## src/rtl/clk_div_ctrl.sv

```systemverilog
`default_nettype none
// ============================================================================
//  Module   : clk_div_ctrl
//  Purpose  : Programmable clock divider. Produces a glitch-free divided clock
//             clk_out (each phase N+1 clk cycles, N = div_cur) with a one-cycle
//             tick on every rising edge of clk_out. en starts/stops the output
//             cleanly (a started high phase always completes). The divisor is
//             changed through a req/ack handshake and only takes effect at a
//             falling boundary of clk_out (or immediately while stopped).
//  Ports    : clk      - system clock
//             rst_n    - asynchronous active-low reset
//             en       - run (1) / stop low (0)
//             div_req  - divisor change request (rising-edge detected)
//             div_val  - requested divisor, stable until div_ack
//             div_ack  - one-cycle pulse when div_cur takes the new value
//             div_cur  - divisor in use
//             clk_out  - divided clock
//             tick     - one-cycle pulse with each 0->1 of clk_out
//             busy     - not stopped, or a divisor request pending
//  Revision : 1.0 - initial release
// ============================================================================
module clk_div_ctrl #(
   parameter int CNT_W = 8
) (
   input  logic             clk,
   input  logic             rst_n,
   input  logic             en,
   input  logic             div_req,
   input  logic [CNT_W-1:0] div_val,
   output logic             div_ack,
   output logic [CNT_W-1:0] div_cur,
   output logic             clk_out,
   output logic             tick,
   output logic             busy
);

   localparam logic [1:0] c_stopped  = 2'd0;
   localparam logic [1:0] c_run      = 2'd1;
   localparam logic [1:0] c_stopping = 2'd2;

   localparam logic [CNT_W-1:0] c_cnt_one = {{(CNT_W-1){1'b0}}, 1'b1};

   logic [1:0]       r_state;
   logic [1:0]       w_state_nxt;
   logic [CNT_W-1:0] r_cnt;
   logic [CNT_W-1:0] w_cnt_nxt;
   logic [CNT_W-1:0] r_shadow;
   logic [CNT_W-1:0] w_shadow_nxt;
   logic [CNT_W-1:0] w_cur_nxt;
   logic             r_pending;
   logic             w_pending_nxt;
   logic             r_req_d;
   logic             w_clk_nxt;
   logic             w_tick_nxt;
   logic             w_ack_nxt;
   logic             w_busy_nxt;
   logic             w_req_rise;
   logic             w_at_end;
   logic             w_fall;
   logic             w_apply;

   assign w_req_rise = div_req & ~r_req_d;
   // Last cycle of the current phase: the counter has reached N.
   assign w_at_end   = (r_state != c_stopped) && (r_cnt == div_cur);
   assign w_fall     = w_at_end & clk_out;
   // A pending divisor lands immediately when stopped, otherwise only at a
   // falling boundary so no phase is ever shortened.
   assign w_apply    = r_pending & ((r_state == c_stopped) | w_fall);

   // ---------------------------------------------------------------- state reg
   always_ff @(posedge clk or negedge rst_n) begin
      if (!rst_n) begin
         r_state <= c_stopped;
      end else begin
         r_state <= w_state_nxt;
      end
   end

   // --------------------------------------------------------------- next state
   always_comb begin
      w_state_nxt = r_state;
      case (r_state)
         c_stopped: begin
            if (en) w_state_nxt = c_run;
         end
         c_run: begin
            // A low phase may be cut short; a high phase must finish first.
            if (!en) begin
               if (!clk_out || w_fall) w_state_nxt = c_stopped;
               else                    w_state_nxt = c_stopping;
            end
         end
         c_stopping: begin
            if (en)          w_state_nxt = c_run;
            else if (w_fall) w_state_nxt = c_stopped;
         end
         default: w_state_nxt = c_stopped;
      endcase
   end

   // ------------------------------------------------------ output next values
   always_comb begin
      w_cnt_nxt  = '0;
      w_clk_nxt  = 1'b0;
      w_tick_nxt = 1'b0;
      // Counting only happens while running now and next; entering or leaving
      // STOPPED leaves the counter cleared and the output low.
      if ((r_state != c_stopped) && (w_state_nxt != c_stopped)) begin
         if (w_at_end) begin
            w_clk_nxt  = ~clk_out;
            w_tick_nxt = ~clk_out;
         end else begin
            w_cnt_nxt  = r_cnt + c_cnt_one;
            w_clk_nxt  = clk_out;
         end
      end

      w_ack_nxt    = w_apply;
      w_cur_nxt    = w_apply ? r_shadow : div_cur;
      // A request arriving on the apply edge becomes the next pending value.
      w_shadow_nxt = w_req_rise ? div_val : r_shadow;
      if (w_req_rise)   w_pending_nxt = 1'b1;
      else if (w_apply) w_pending_nxt = 1'b0;
      else              w_pending_nxt = r_pending;

      w_busy_nxt = (w_state_nxt != c_stopped) | w_pending_nxt;
   end

   // ------------------------------------------------------------ datapath regs
   always_ff @(posedge clk or negedge rst_n) begin
      if (!rst_n) begin
         r_cnt     <= '0;
         r_shadow  <= '0;
         r_pending <= 1'b0;
         r_req_d   <= 1'b0;
         clk_out   <= 1'b0;
         tick      <= 1'b0;
         div_ack   <= 1'b0;
         div_cur   <= '0;
         busy      <= 1'b0;
      end else begin
         r_cnt     <= w_cnt_nxt;
         r_shadow  <= w_shadow_nxt;
         r_pending <= w_pending_nxt;
         r_req_d   <= div_req;
         clk_out   <= w_clk_nxt;
         tick      <= w_tick_nxt;
         div_ack   <= w_ack_nxt;
         div_cur   <= w_cur_nxt;
         busy      <= w_busy_nxt;
      end
   end

endmodule
`default_nettype wire
```

## config.mk

```make
export PLATFORM = asap7
export DESIGN_NAME = clk_div_ctrl
export DESIGN_NICKNAME = d
export VERILOG_FILES = /design/src/rtl/clk_div_ctrl.sv
export SDC_FILE = /design/constraint.sdc
export NUM_CORES = 1
export LEC_CHECK = 0
export ABC_AREA = 1
export BUFFER_PORTS_ARGS = -buffer_cell BUFx4_ASAP7_75t_R
export CAP_MARGIN = 20
export CORE_ASPECT_RATIO = 1.1
export CORE_UTILIZATION = 59
export CORNER = TC
export CTS_BUF_LIST = BUFx4_ASAP7_75t_R
export DETAILED_ROUTE_END_ITERATION = 10
export GPL_TIMING_DRIVEN = 0
export HOLD_SLACK_MARGIN = 3.0
export PLACE_DENSITY = 0.79
export SETUP_SLACK_MARGIN = 5.0
export SLEW_MARGIN = 10
export SYNTH_ARGS = -nofsm -noshare
export SYNTH_HDL_FRONTEND = slang
export SYNTH_SLANG_ARGS = --single-unit
```

## constraint.sdc

```tcl
# times in ps, capacitances in fF
create_clock -name clk -period 715 [get_ports clk]
set_input_delay 71.5 -clock clk [delete_from_list [all_inputs] [get_ports clk]]
set_output_delay 71.5 -clock clk [all_outputs]
set_load 2 [all_outputs]
```

==> results of run 1 <==
[cell usage after synthesis, types with 2 or more instances]
| master | number | area [um^2] |
|---|---|---|
| NAND3x1 | 8 | 1.283 |
| NOR2x1 | 21 | 1.837 |
| XOR2x1 | 2 | 0.3499 |
| AOI21x1 | 2 | 0.2333 |
| XNOR2x2 | 3 | 0.4811 |
| XNOR2x1 | 3 | 0.5249 |
| NAND2x2 | 6 | 0.8748 |
| INVx1 | 28 | 1.225 |
| OAI21x1 | 3 | 0.3499 |
| NAND2x1 | 12 | 1.050 |
| NOR2x2 | 2 | 0.2916 |
| INVx2 | 2 | 0.1166 |
| XOR2x2 | 5 | 0.8019 |
| AO21x1 | 16 | 1.400 |
| DFFASRHQNx1 | 32 | 12.13 |
| AND2x2 | 3 | 0.2624 |
[path summary, 6_finish.rpt]
check                           cells past startpoint                start                      to
min in group asynchronous                           1                rst_n          tick$_DFF_PN0_
max in group asynchronous                           1                rst_n       div_ack$_DFF_PN0_
worst min-delay path                                1              div_req       r_req_d$_DFF_PN0_
worst min register to register                      1  clk_out$_DFFE_PN0P_     clk_out$_DFFE_PN0P_
worst max register to register                     10   r_cnt[1]$_DFF_PN0_  div_cur[7]$_DFFE_PN0P_
worst max-delay path                               10   r_cnt[1]$_DFF_PN0_  div_cur[7]$_DFFE_PN0P_
[routing by layer]
metal	vias up	track usage, %	wire length [um]
M1	563	-	-
M2	742	12.45	105
M3	65	13.55	177
M4	18	3.123	31
M5	0	2.695	9
M6	0	0	0
M7	-	0	0
[cell type report]
cell class,instances,area [um^2]
sequential,32,12.13
multi-input combinational,93,10.83
fill,209,9.200
timing repair buffer,23,2.347
inverter,31,1.414
tap,48,1.400
tie,32,1.400
clock buffer,6,0.6124
buffer,3,0.4228
clock inverter,2,0.1312
[power groups by stage]
stage	sequential [uW]	clock, uW	combinational [uW]
2_1_floorplan	55.3	0	38.2
3_3_place_gp	56.0	0	49.8
3_5_place_dp	56.3	0	50.3
4_1_cts	55.2	34.4	50.6
5_1_grt	55.7	35.8	52.6
6_report	55.0	33.5	50.1
[kinds of logic (layout without fill, tap and decap cells)]
group,count (synthesis),after routing,synth area share (%)
and+or+nand+nor,57,57,26.06
other,1,32,0.1761
xor gates and xnor gates,13,13,8.685
buffers and inverters,34,65,7.394
DFF,32,32,48.83
AOI/OAI and AO/OA,23,23,8.862
[stage by stage]
stage	power (uW)	hold WS (ps)
CTS	140.1	22.85
global placement	105.8	66.81
global route	144.1	21.14
finish	138.5	23.95
detailed placement	106.6	67.56
floorplan	93.55	50.34
[cells in the final DEF, fill, tap and decap left out]
cell type / n
NOR3x2: 1
DFFASRHQNx1: 32
OR3x1: 1
INVx3: 2
XNOR2x2: 3
NAND2x2: 6
BUFx3: 1
NAND3x2: 1
AND3x1: 1
INVx1: 28
OAI21x1: 3
AO21x1: 16
XNOR2x1: 3
TIEHIx1: 32
XOR2x1: 2
NOR2x2: 2
XOR2x2: 5
AND2x2: 3
OA211x2: 1
BUFx4: 29
INVx2: 3
NAND3x1: 8
AOI21x1: 2
NAND2x1: 12
BUFx12f: 1
OR4x2: 1
AO21x2: 1
NOR2x1: 21
BUFx2: 1
[worst register-to-register path: stages, from the launching register on]
cell and delay (ps):
DFFASRHQNx1 79, XNOR2x1 33, NAND2x1 18, NOR2x2 18
NAND3x2 25, INVx3 14, NAND2x2 14, NAND2x2 21
BUFx12f 28, AO21x2 29, NAND2x2 10
[sequential cells by signal (all words and copies together) (netlist names)]
| signal | count |
|---|---|
| busy | 1 |
| tick | 1 |
| div_cur | 8 |
| r_pending | 1 |
| r_state | 2 |
| r_shadow | 8 |
| div_ack | 1 |
| r_cnt | 8 |
| clk_out | 1 |
| r_req_d | 1 |
==> impl_metrics.json, run 1 <==
{
  "hp-class": "in2reg",
  "place_worst_setup_slack_ps": 411.3,
  "finalMaxSlewViolations": 0,
  "clkPwrFrac_pct": 24.2,
  "crit_chain": "XNOR2x1, NAND2x1, NOR2x2, NAND3x2, INVx3, NAND2x2, NAND2x2, BUFx12f, AO21x2, NAND2x2",
  "layout_setup_ws_ps": 408.5,
  "syn_area_per_cell_um2": 0.1553,
  "area_growth_pct": 23.53,
  "critPathTopFamily": "simple AND/OR/NAND/NOR gates",
  "swShare_pct": 36.45,
  "seqPwrFrac_pct": 39.7,
  "post_cts_resized": 0,
  "dieArea_um2": 72.09,
  "setup.worst_path.end_class": "flip-flop",
  "routed_via_density": 5.141,
  "stdcell_area_um2": 30.69,
  "status": "finished clean",
  "numCtsBuffers": 5,
  "place_area_um2": 29.95,
  "hold_viol": 0,
  "drc": 0,
  "fin_nets": 233,
  "relSlewSlack_pct": 76.75,
  "place_hpwl_um": 256.8,
  "fin_crit_sh_pct": 42.86,
  "grt_usage_pct": 6.477,
  "crit_type": "reg2reg",
  "grt_max_degree": 33,
  "gr-total-overflow": 0,
  "reg2reg_slack_ps": 409,
  "p_switching_uw": 50.49,
  "max_stage_delay_ps": 79,
  "async_flop_share_pct": 100.0,
  "setup_viol": 0,
  "dr.pass1.iters": 2,
  "startpoint_type": "flip-flop",
  "antenna_left": 0,
  "power.density_nw_per_um2": 4513,
  "cp_common_cell": "NAND2x2",
  "rows": 24,
  "drv_cap": 0,
  "cts.clk_slew.worst_paths_ps": 20,
  "yosys_register_bits": 32,
  "ys_seq_area_share_pct": 48.83,
  "clk_latency_ps": 54,
  "worst_slew_pin_slew_ps": 74.39,
  "die_y_um": 8.806,
  "fmax_ghz": 3.263,
  "fin_tns_setup_ps": 0,
  "final_core_util_pct": 76.94,
  "tritoncts": "done",
  "clockBufferDepth": 2,
  "num_vias": 1388,
  "comb_power_share_pct": 36.2,
  "place.gp.congestion": 0.4833,
  "cp.required_ps": 751,
  "yosys_warnings": 1,
  "drive_above_1_share_pct": 27.48,
  "chipWidth_um": 8.187,
  "ios": 24,
  "cp_num_buf_inv": 2,
  "wl_per_cell_um": 1.200,
  "hold_buffers": 0,
  "synthFlopType": "DFFASRHQNx1",
  "intPower_uw": 88.01,
  "grt_pass1_wl_um": 577,
  "core_area_um2": 39.89,
  "antenna_cells": 0,
  "instances_no_fill": 270,
  "slowest_stage": "DFFASRHQNx1",
  "syn_inst": 160,
  "rsz0062_at_grt": "no",
  "p_leak_uw": 0.01921,
  "netlist_area_um2": 24.84,
  "grt_pass1_vias": 1345,
  "drtIter0Drc": 15,
  "start_util_pct": 62.28,
  "clkSinkCount": 32,
  "arrival_ps": 343,
  "cts_setup_buffers": 0,
  "min_period_ps": 306.5,
  "finClkSkew_ps": 3.270,
  "portBuffers": 23,
  "wl_um": 324,
  "root_buffer": "BUFx4",
  "ctsHtreeMaxLevel": 2,
  "yosysUniqueCellTypes": 28,
  "peakVddDrop_uv": 870.5,
  "worstPathMaxFanout": 10,
  "post-place-cells": 262
}
Power figures use the tool's default switching activity.
==> run 2: changes to the inputs <==
--- a/config.mk
+++ b/config.mk
@@ -9,13 +9,13 @@
 export BUFFER_PORTS_ARGS = -buffer_cell BUFx4_ASAP7_75t_R
 export CAP_MARGIN = 20
 export CORE_ASPECT_RATIO = 1.1
-export CORE_UTILIZATION = 59
+export CORE_UTILIZATION = 54
 export CORNER = TC
 export CTS_BUF_LIST = BUFx4_ASAP7_75t_R
 export DETAILED_ROUTE_END_ITERATION = 10
 export GPL_TIMING_DRIVEN = 0
 export HOLD_SLACK_MARGIN = 3.0
-export PLACE_DENSITY = 0.79
+export PLACE_DENSITY = 0.76
 export SETUP_SLACK_MARGIN = 5.0
 export SLEW_MARGIN = 10
 export SYNTH_ARGS = -nofsm -noshare
==> constraint.sdc (replaced) <==
# times in ps, capacitances in fF
create_clock -name clk -period 245 [get_ports clk]
set_input_delay 24.5 -clock clk [delete_from_list [all_inputs] [get_ports clk]]
set_output_delay 24.5 -clock clk [all_outputs]
set_load 2 [all_outputs]
==> impl_metrics.json, run 2 (synthesis results as in run 1) <==
{
  "setup_viol": 21,
  "numCtsBuffers": 5,
  "startpoint_type": "flip-flop",
  "rr_endpoint": "div_cur[7]$_DFFE_PN0P_",
  "cp.required_ps": 282,
  "routed_via_density": 4.902,
  "crit_type": "reg2reg",
  "multiInputGateArea_um2": 10.83,
  "worst_slew_pin_slew_ps": 136.1,
  "peakVddDrop_uv": 3696,
  "reg2reg_slack_ps": -30,
  "num_vias": 1549,
  "dr.pass1.iters": 2,
  "power.density_nw_per_um2": 12570,
  "endpoint": "div_cur[7]$_DFFE_PN0P_",
  "drc": 0,
  "start_util_pct": 55.07,
  "finClkSkew_ps": 2.892,
  "ctsHtreeMaxLevel": 2,
  "wl_um": 378,
  "arrival_ps": 311,
  "p_leak_uw": 0.02514,
  "min_path_cells": 3,
  "place.gp.congestion": 0.5003,
  "wl_per_cell_um": 1.196,
  "die_y_um": 9.114,
  "root_buffer": "BUFx4",
  "status": "complete, but fails checks",
  "finalMaxSlewViolations": 0,
  "chipWidth_um": 8.467,
  "hold_viol": 0,
  "relSlewSlack_pct": 57.47,
  "fmax_ghz": 3.638,
  "fin_crit_sh_pct": 112.2,
  "clkSinkCount": 32,
  "hp-class": "in2reg",
  "grt_pass1_vias": 1631,
  "antenna_cells": 0,
  "r2r.worst_path.cells": 10,
  "fin_nets": 275,
  "seq_area_um2": 12.13,
  "setup.worst_path.end_class": "flip-flop",
  "clockBufferDepth": 2,
  "rows": 26,
  "cts.clk_slew.worst_paths_ps": 21,
  "hold_slack_ps": 12.08,
  "ios": 24,
  "gr-total-overflow": 0,
  "tritoncts": "done",
  "worstPathMaxFanout": 6,
  "drv_cap": 0,
  "area_growth_pct": 39.32,
  "fin_tns_setup_ps": -452.6,
  "grt_pass1_wl_um": 682,
  "layout_setup_ws_ps": -29.86,
  "core_area_um2": 45.11,
  "antenna_left": 0,
  "grt_usage_pct": 7.151,
  "clk_latency_ps": 54,
  "reg_top3": "div_cur x8, r_cnt x8, r_shadow x8",
  "drtIter0Drc": 26,
  "cp-startpoint": "r_cnt[5]$_DFF_PN0_",
  "dieArea_um2": 77.17,
  "fillers": 230,
  "rsz0062_at_grt": "yes",
  "mostFrequentLayoutCells": "DFFASRHQNx1 (32), TIEHIx1 (32), BUFx4 (29), INVx1 (27), BUFx3 (25)",
  "grt_max_degree": 33,
  "failed_checks": "negative setup slack",
  "min_period_ps": 274.9,
  "place_hpwl_um": 272.3,
  "drive_above_1_share_pct": 39.39,
  "reg2reg_from": "r_cnt[5]$_DFF_PN0_",
  "portBuffers": 23
}
[run 2: where the power goes]
part	internal [uW]	switching, uW
registers	140	17.0
logic	93.3	86.0
clock network	46.7	52.3
total	280	155
[run 2: what timing repair did]
action	in CTS	in global routing
pin swaps	17	11
endpoints found under the hold margin	42	0
setup buffers	21	8
endpoints found under the setup margin	21	21
resized for setup	2	0
hold buffers	13	0
[run 2: cell type report]
| class | count | area share, % |
|---|---|---|
| sequential | 32 | 35.05 |
| multi-input combinational | 93 | 31.30 |
| timing repair buffer | 65 | 17.69 |
| tap | 52 | 4.381 |
| inverter | 31 | 4.170 |
| tie | 32 | 4.044 |
| clock buffer | 6 | 1.769 |
| buffer | 3 | 1.222 |
| clock inverter | 2 | 0.3791 |
[run 2: how the worst min path moves through the flow]
stage,start,endpoint,slack (ps)
after detailed placement,div_req,r_req_d$_DFF_PN0_,38
after floorplan,rst_n,busy$_DFF_PN0_,3
after global routing,div_req,r_req_d$_DFF_PN0_,10
after global placement,div_req,r_req_d$_DFF_PN0_,38
after CTS,div_req,r_req_d$_DFF_PN0_,10
final,div_req,r_req_d$_DFF_PN0_,12
[run 2: layer usage]
| layer | part of all wire, % | wire length (um) | vias up | GRT usage (%) |
|---|---|---|---|---|
| M1 | - | - | 646 | - |
| M2 | 33 | 124 | 821 | 12.85 |
| M3 | 57 | 215 | 65 | 16.78 |
| M4 | 7.4 | 28 | 17 | 2.938 |
| M5 | 2.6 | 10 | 0 | 1.932 |
| M6 | 0 | 0 | 0 | 0 |
| M7 | 0 | 0 | - | 0 |
[run 2: critical path: stages, from the launching register on]
cell and delay [ps]:
DFFASRHQNx1 71, XNOR2x1 32, NAND2x2 16, NOR2x2 15, NAND3x2 25, INVx3 12, NAND2x2 12, NAND2x2 14
BUFx12f 21, AO21x2 27, NAND2x2 10
[run 2: metrics by stage]
| step | util [%] | total power (uW) | cell area, um^2 | setup slack, ps | cells |
|---|---|---|---|---|---|
| after floorplan | - | 272.8 | 26.20 | -44.48 | 191 |
| after global placement | 66.65 | 308.9 | 30.06 | -56.78 | 266 |
| after detailed placement | 66.65 | 310.9 | 30.06 | -58.96 | 266 |
| after CTS | 75.18 | 434.9 | 33.91 | -34.47 | 308 |
| after global routing | 76.73 | 451.3 | 34.61 | -38.46 | 316 |
| final | 76.73 | 435.1 | 34.61 | -29.86 | 316 |
==> run 3: changes to the inputs <==
--- a/config.mk
+++ b/config.mk
@@ -5,7 +5,6 @@
 export SDC_FILE = /design/constraint.sdc
 export NUM_CORES = 1
 export LEC_CHECK = 0
-export ABC_AREA = 1
 export BUFFER_PORTS_ARGS = -buffer_cell BUFx4_ASAP7_75t_R
 export CAP_MARGIN = 20
 export CORE_ASPECT_RATIO = 1.1
@@ -15,7 +14,7 @@
 export DETAILED_ROUTE_END_ITERATION = 10
 export GPL_TIMING_DRIVEN = 0
 export HOLD_SLACK_MARGIN = 3.0
-export PLACE_DENSITY = 0.76
+export PLACE_DENSITY = 0.77
 export SETUP_SLACK_MARGIN = 5.0
 export SLEW_MARGIN = 10
 export SYNTH_ARGS = -nofsm -noshare
==> impl_metrics.json, run 3 <==
{
  "grt_usage_pct": 8.537,
  "clk_latency_ps": 54,
  "reg2reg_slack_ps": -17,
  "mostFrequentLayoutCells": "DFFASRHQNx1 (32), TIEHIx1 (32), BUFx4 (28), BUFx3 (26)",
  "crit_type": "reg2reg",
  "fin_crit_sh_pct": 107.0,
  "m4WireLength_um": 41,
  "failed_checks": "negative setup slack",
  "yosysUniqueCellTypes": 34,
  "startpoint_type": "flip-flop",
  "dr.pass1.iters": 4,
  "ys_seq_area_share_pct": 50.73,
  "p_leak_uw": 0.02595,
  "instances_no_fill": 305,
  "worstPathMaxFanout": 4,
  "crit_chain": "OR4x1, OR2x2, OR3x1, XOR2x2, AND2x4",
  "layout_setup_ws_ps": -17.07,
  "reg_top3": "div_cur x8, r_cnt x8, r_shadow x8",
  "min_period_ps": 262.1,
  "reg2reg_from": "r_cnt[1]$_DFF_PN0_",
  "hold_viol": 0,
  "drc": 0,
  "place_hpwl_um": 304.5,
  "power.density_nw_per_um2": 12290,
  "core_area_um2": 42.65,
  "stdcell_area_um2": 33.85,
  "arrival_ps": 302,
  "wl_um": 474,
  "cp-startpoint": "r_cnt[1]$_DFF_PN0_",
  "numCtsBuffers": 5,
  "start_util_pct": 56.07,
  "ctsHtreeMaxLevel": 2,
  "fmax_ghz": 3.816,
  "drv_cap": 0,
  "antenna_left": 0,
  "synth_area_leaders": "DFFASRHQNx1 (51%), AOI22x1 (6.1%), AND2x2 (4.8%), NAND2x1 (4.8%), AO21x1 (3.7%)",
  "synthFlopType": "DFFASRHQNx1",
  "peakVddDrop_uv": 3023,
  "hp-start": "div_val[4]",
  "area_growth_pct": 41.59,
  "final_core_util_pct": 79.38,
  "die_y_um": 8.978,
  "fin_nets": 266,
  "drtIter0Drc": 19,
  "antenna_cells": 0,
  "grt_pass1_vias": 1690,
  "num_vias": 1788,
  "slowest_stage": "DFFASRHQNx1",
  "tritoncts": "done",
  "rows": 25,
  "clockBufferDepth": 2,
  "setup.worst_path.end_class": "flip-flop",
  "synth.largest_area_cell": "DFFASRHQNx1",
  "syn_inst": 151,
  "routed_via_density": 5.862,
  "grt_pass1_wl_um": 792,
  "wl_m2_um": 152,
  "gr-total-overflow": 0,
  "finalMaxSlewViolations": 0,
  "finClkSkew_ps": 3.186,
  "ys_top_cells_by_count": "DFFASRHQNx1 (32), INVx1 (15), AND2x2 (13), NAND2x1 (13)",
  "top_layer_used": "M5",
  "yosysMostFrequentCell": "DFFASRHQNx1",
  "place.gp.congestion": 0.4841,
  "yosys_warnings": 1,
  "async_flop_share_pct": 100.0,
  "dieArea_um2": 74.91,
  "grt_max_degree": 33,
  "syn_area_per_cell_um2": 0.1584,
  "cts.clk_slew.worst_paths_ps": 20,
  "relSlewSlack_pct": 57.28,
  "yosysTopAreaCellShare_pct": 50.73,
  "clkSinkCount": 32,
  "netlist_area_um2": 23.91,
  "ios": 24,
  "portBuffers": 23,
  "chipWidth_um": 8.344,
  "fillers": 183,
  "setup_viol": 14,
  "m3_wirelength_um": 266,
  "root_buffer": "BUFx4",
  "place_area_um2": 29.13,
  "status": "complete, but fails checks",
  "worst_slew_pin_slew_ps": 136.7,
  "rsz0062_at_grt": "yes",
  "max_stage_delay_ps": 76,
  "post-place-cells": 255,
  "drive_above_1_share_pct": 46.27,
  "yosys_register_bits": 32,
  "cp.required_ps": 285,
  "hp-class": "in2reg",
  "wl_per_cell_um": 1.554
}
==> run 3: cell types whose count changed in the layout (fill, tap and decap cells not counted), sizes merged, moves of 3 or more <==
cell,previous run,this run
AND2,3,14
AND3,1,8
AO21,17,11
AOI22,0,10
INV,33,21
NAND2,18,14
NAND3,9,1
NOR2,23,5
OA21,0,5
OR2,0,3
OR3,1,5
XOR2,7,2
==> run 3: cells by family after synthesis <==
logic type / synth area share (%)
other cells: 0.1829
xor+xnor: 4.146
buf+inv: 5.488
flops: 50.73
compound gates: 16.46
simple gates: 22.99
==> run 3: final cells by class <==
type | count | area, um^2 | area share, %
inverters | 18 | 0.8456 | 2.498
flip-flops and latches | 32 | 12.13 | 35.83
multi-input cells | 97 | 10.85 | 32.04
tie cells | 32 | 1.400 | 4.134
plain buffers | 3 | 0.4811 | 1.421
clock buffers | 5 | 0.5103 | 1.507
well taps | 50 | 1.458 | 4.307
clock inverters | 3 | 0.1750 | 0.5168
repair buffers | 65 | 6.007 | 17.74
==> run 3: per-layer routing <==
layer,track usage (%),vias to the layer above
M4,3.169,21
M7,0,-
M3,19.29,122
M1,-,683
M6,0,0
M5,2.893,0
M2,15.95,962
==> run 3: what timing repair did <==
action,4_1_cts,5_1_grt
gates cloned,1,0
gates resized for setup,9,1
setup buffers,21,7
endpoints found under the hold margin,44,0
hold buffers,13,0
endpoints found under the setup margin,22,21
pin swaps,18,8
==> run 3: worst max-delay path, delay by kind of cell, from the launching register on <==
family,cells,cell delay [ps]
xor+xnor,1,36
flops,1,76
simple gates,4,135
==> run 3: path summary, 6_finish.rpt <==
check                                               end  depth (start not counted)
worst max-delay path                 r_cnt[7]$_DFF_PN0_                          5
worst min-delay path            r_shadow[4]$_DFFE_PN0P_                          3
worst max register to register       r_cnt[7]$_DFF_PN0_                          5
worst min register to register   div_cur[6]$_DFFE_PN0P_                          1
max in group asynchronous          r_state[0]$_DFF_PN0_                          3
min in group asynchronous           clk_out$_DFFE_PN0P_                          3
==> run 3: stage by stage <==
stage	TNS, ps	setup slack, ps	power [uW]	hold WS [ps]
finish	-176.5	-17.07	416.1	13.57
detailed placement	-275.5	-25.67	297.1	39.54
global placement	-266.5	-24.07	295.4	39.57
global route	-254.4	-22.68	429.9	11.33
floorplan	-145.6	-15.05	259.0	3.337
CTS	-125.3	-15.52	411.7	13.35
==> run 3: where the power goes <==
group	switching (uW)	internal (uW)	leakage [uW]
logic	72.3	89.4	0.0198
registers	18.4	143	0.00539
clock network	52.6	39.9	0.000750
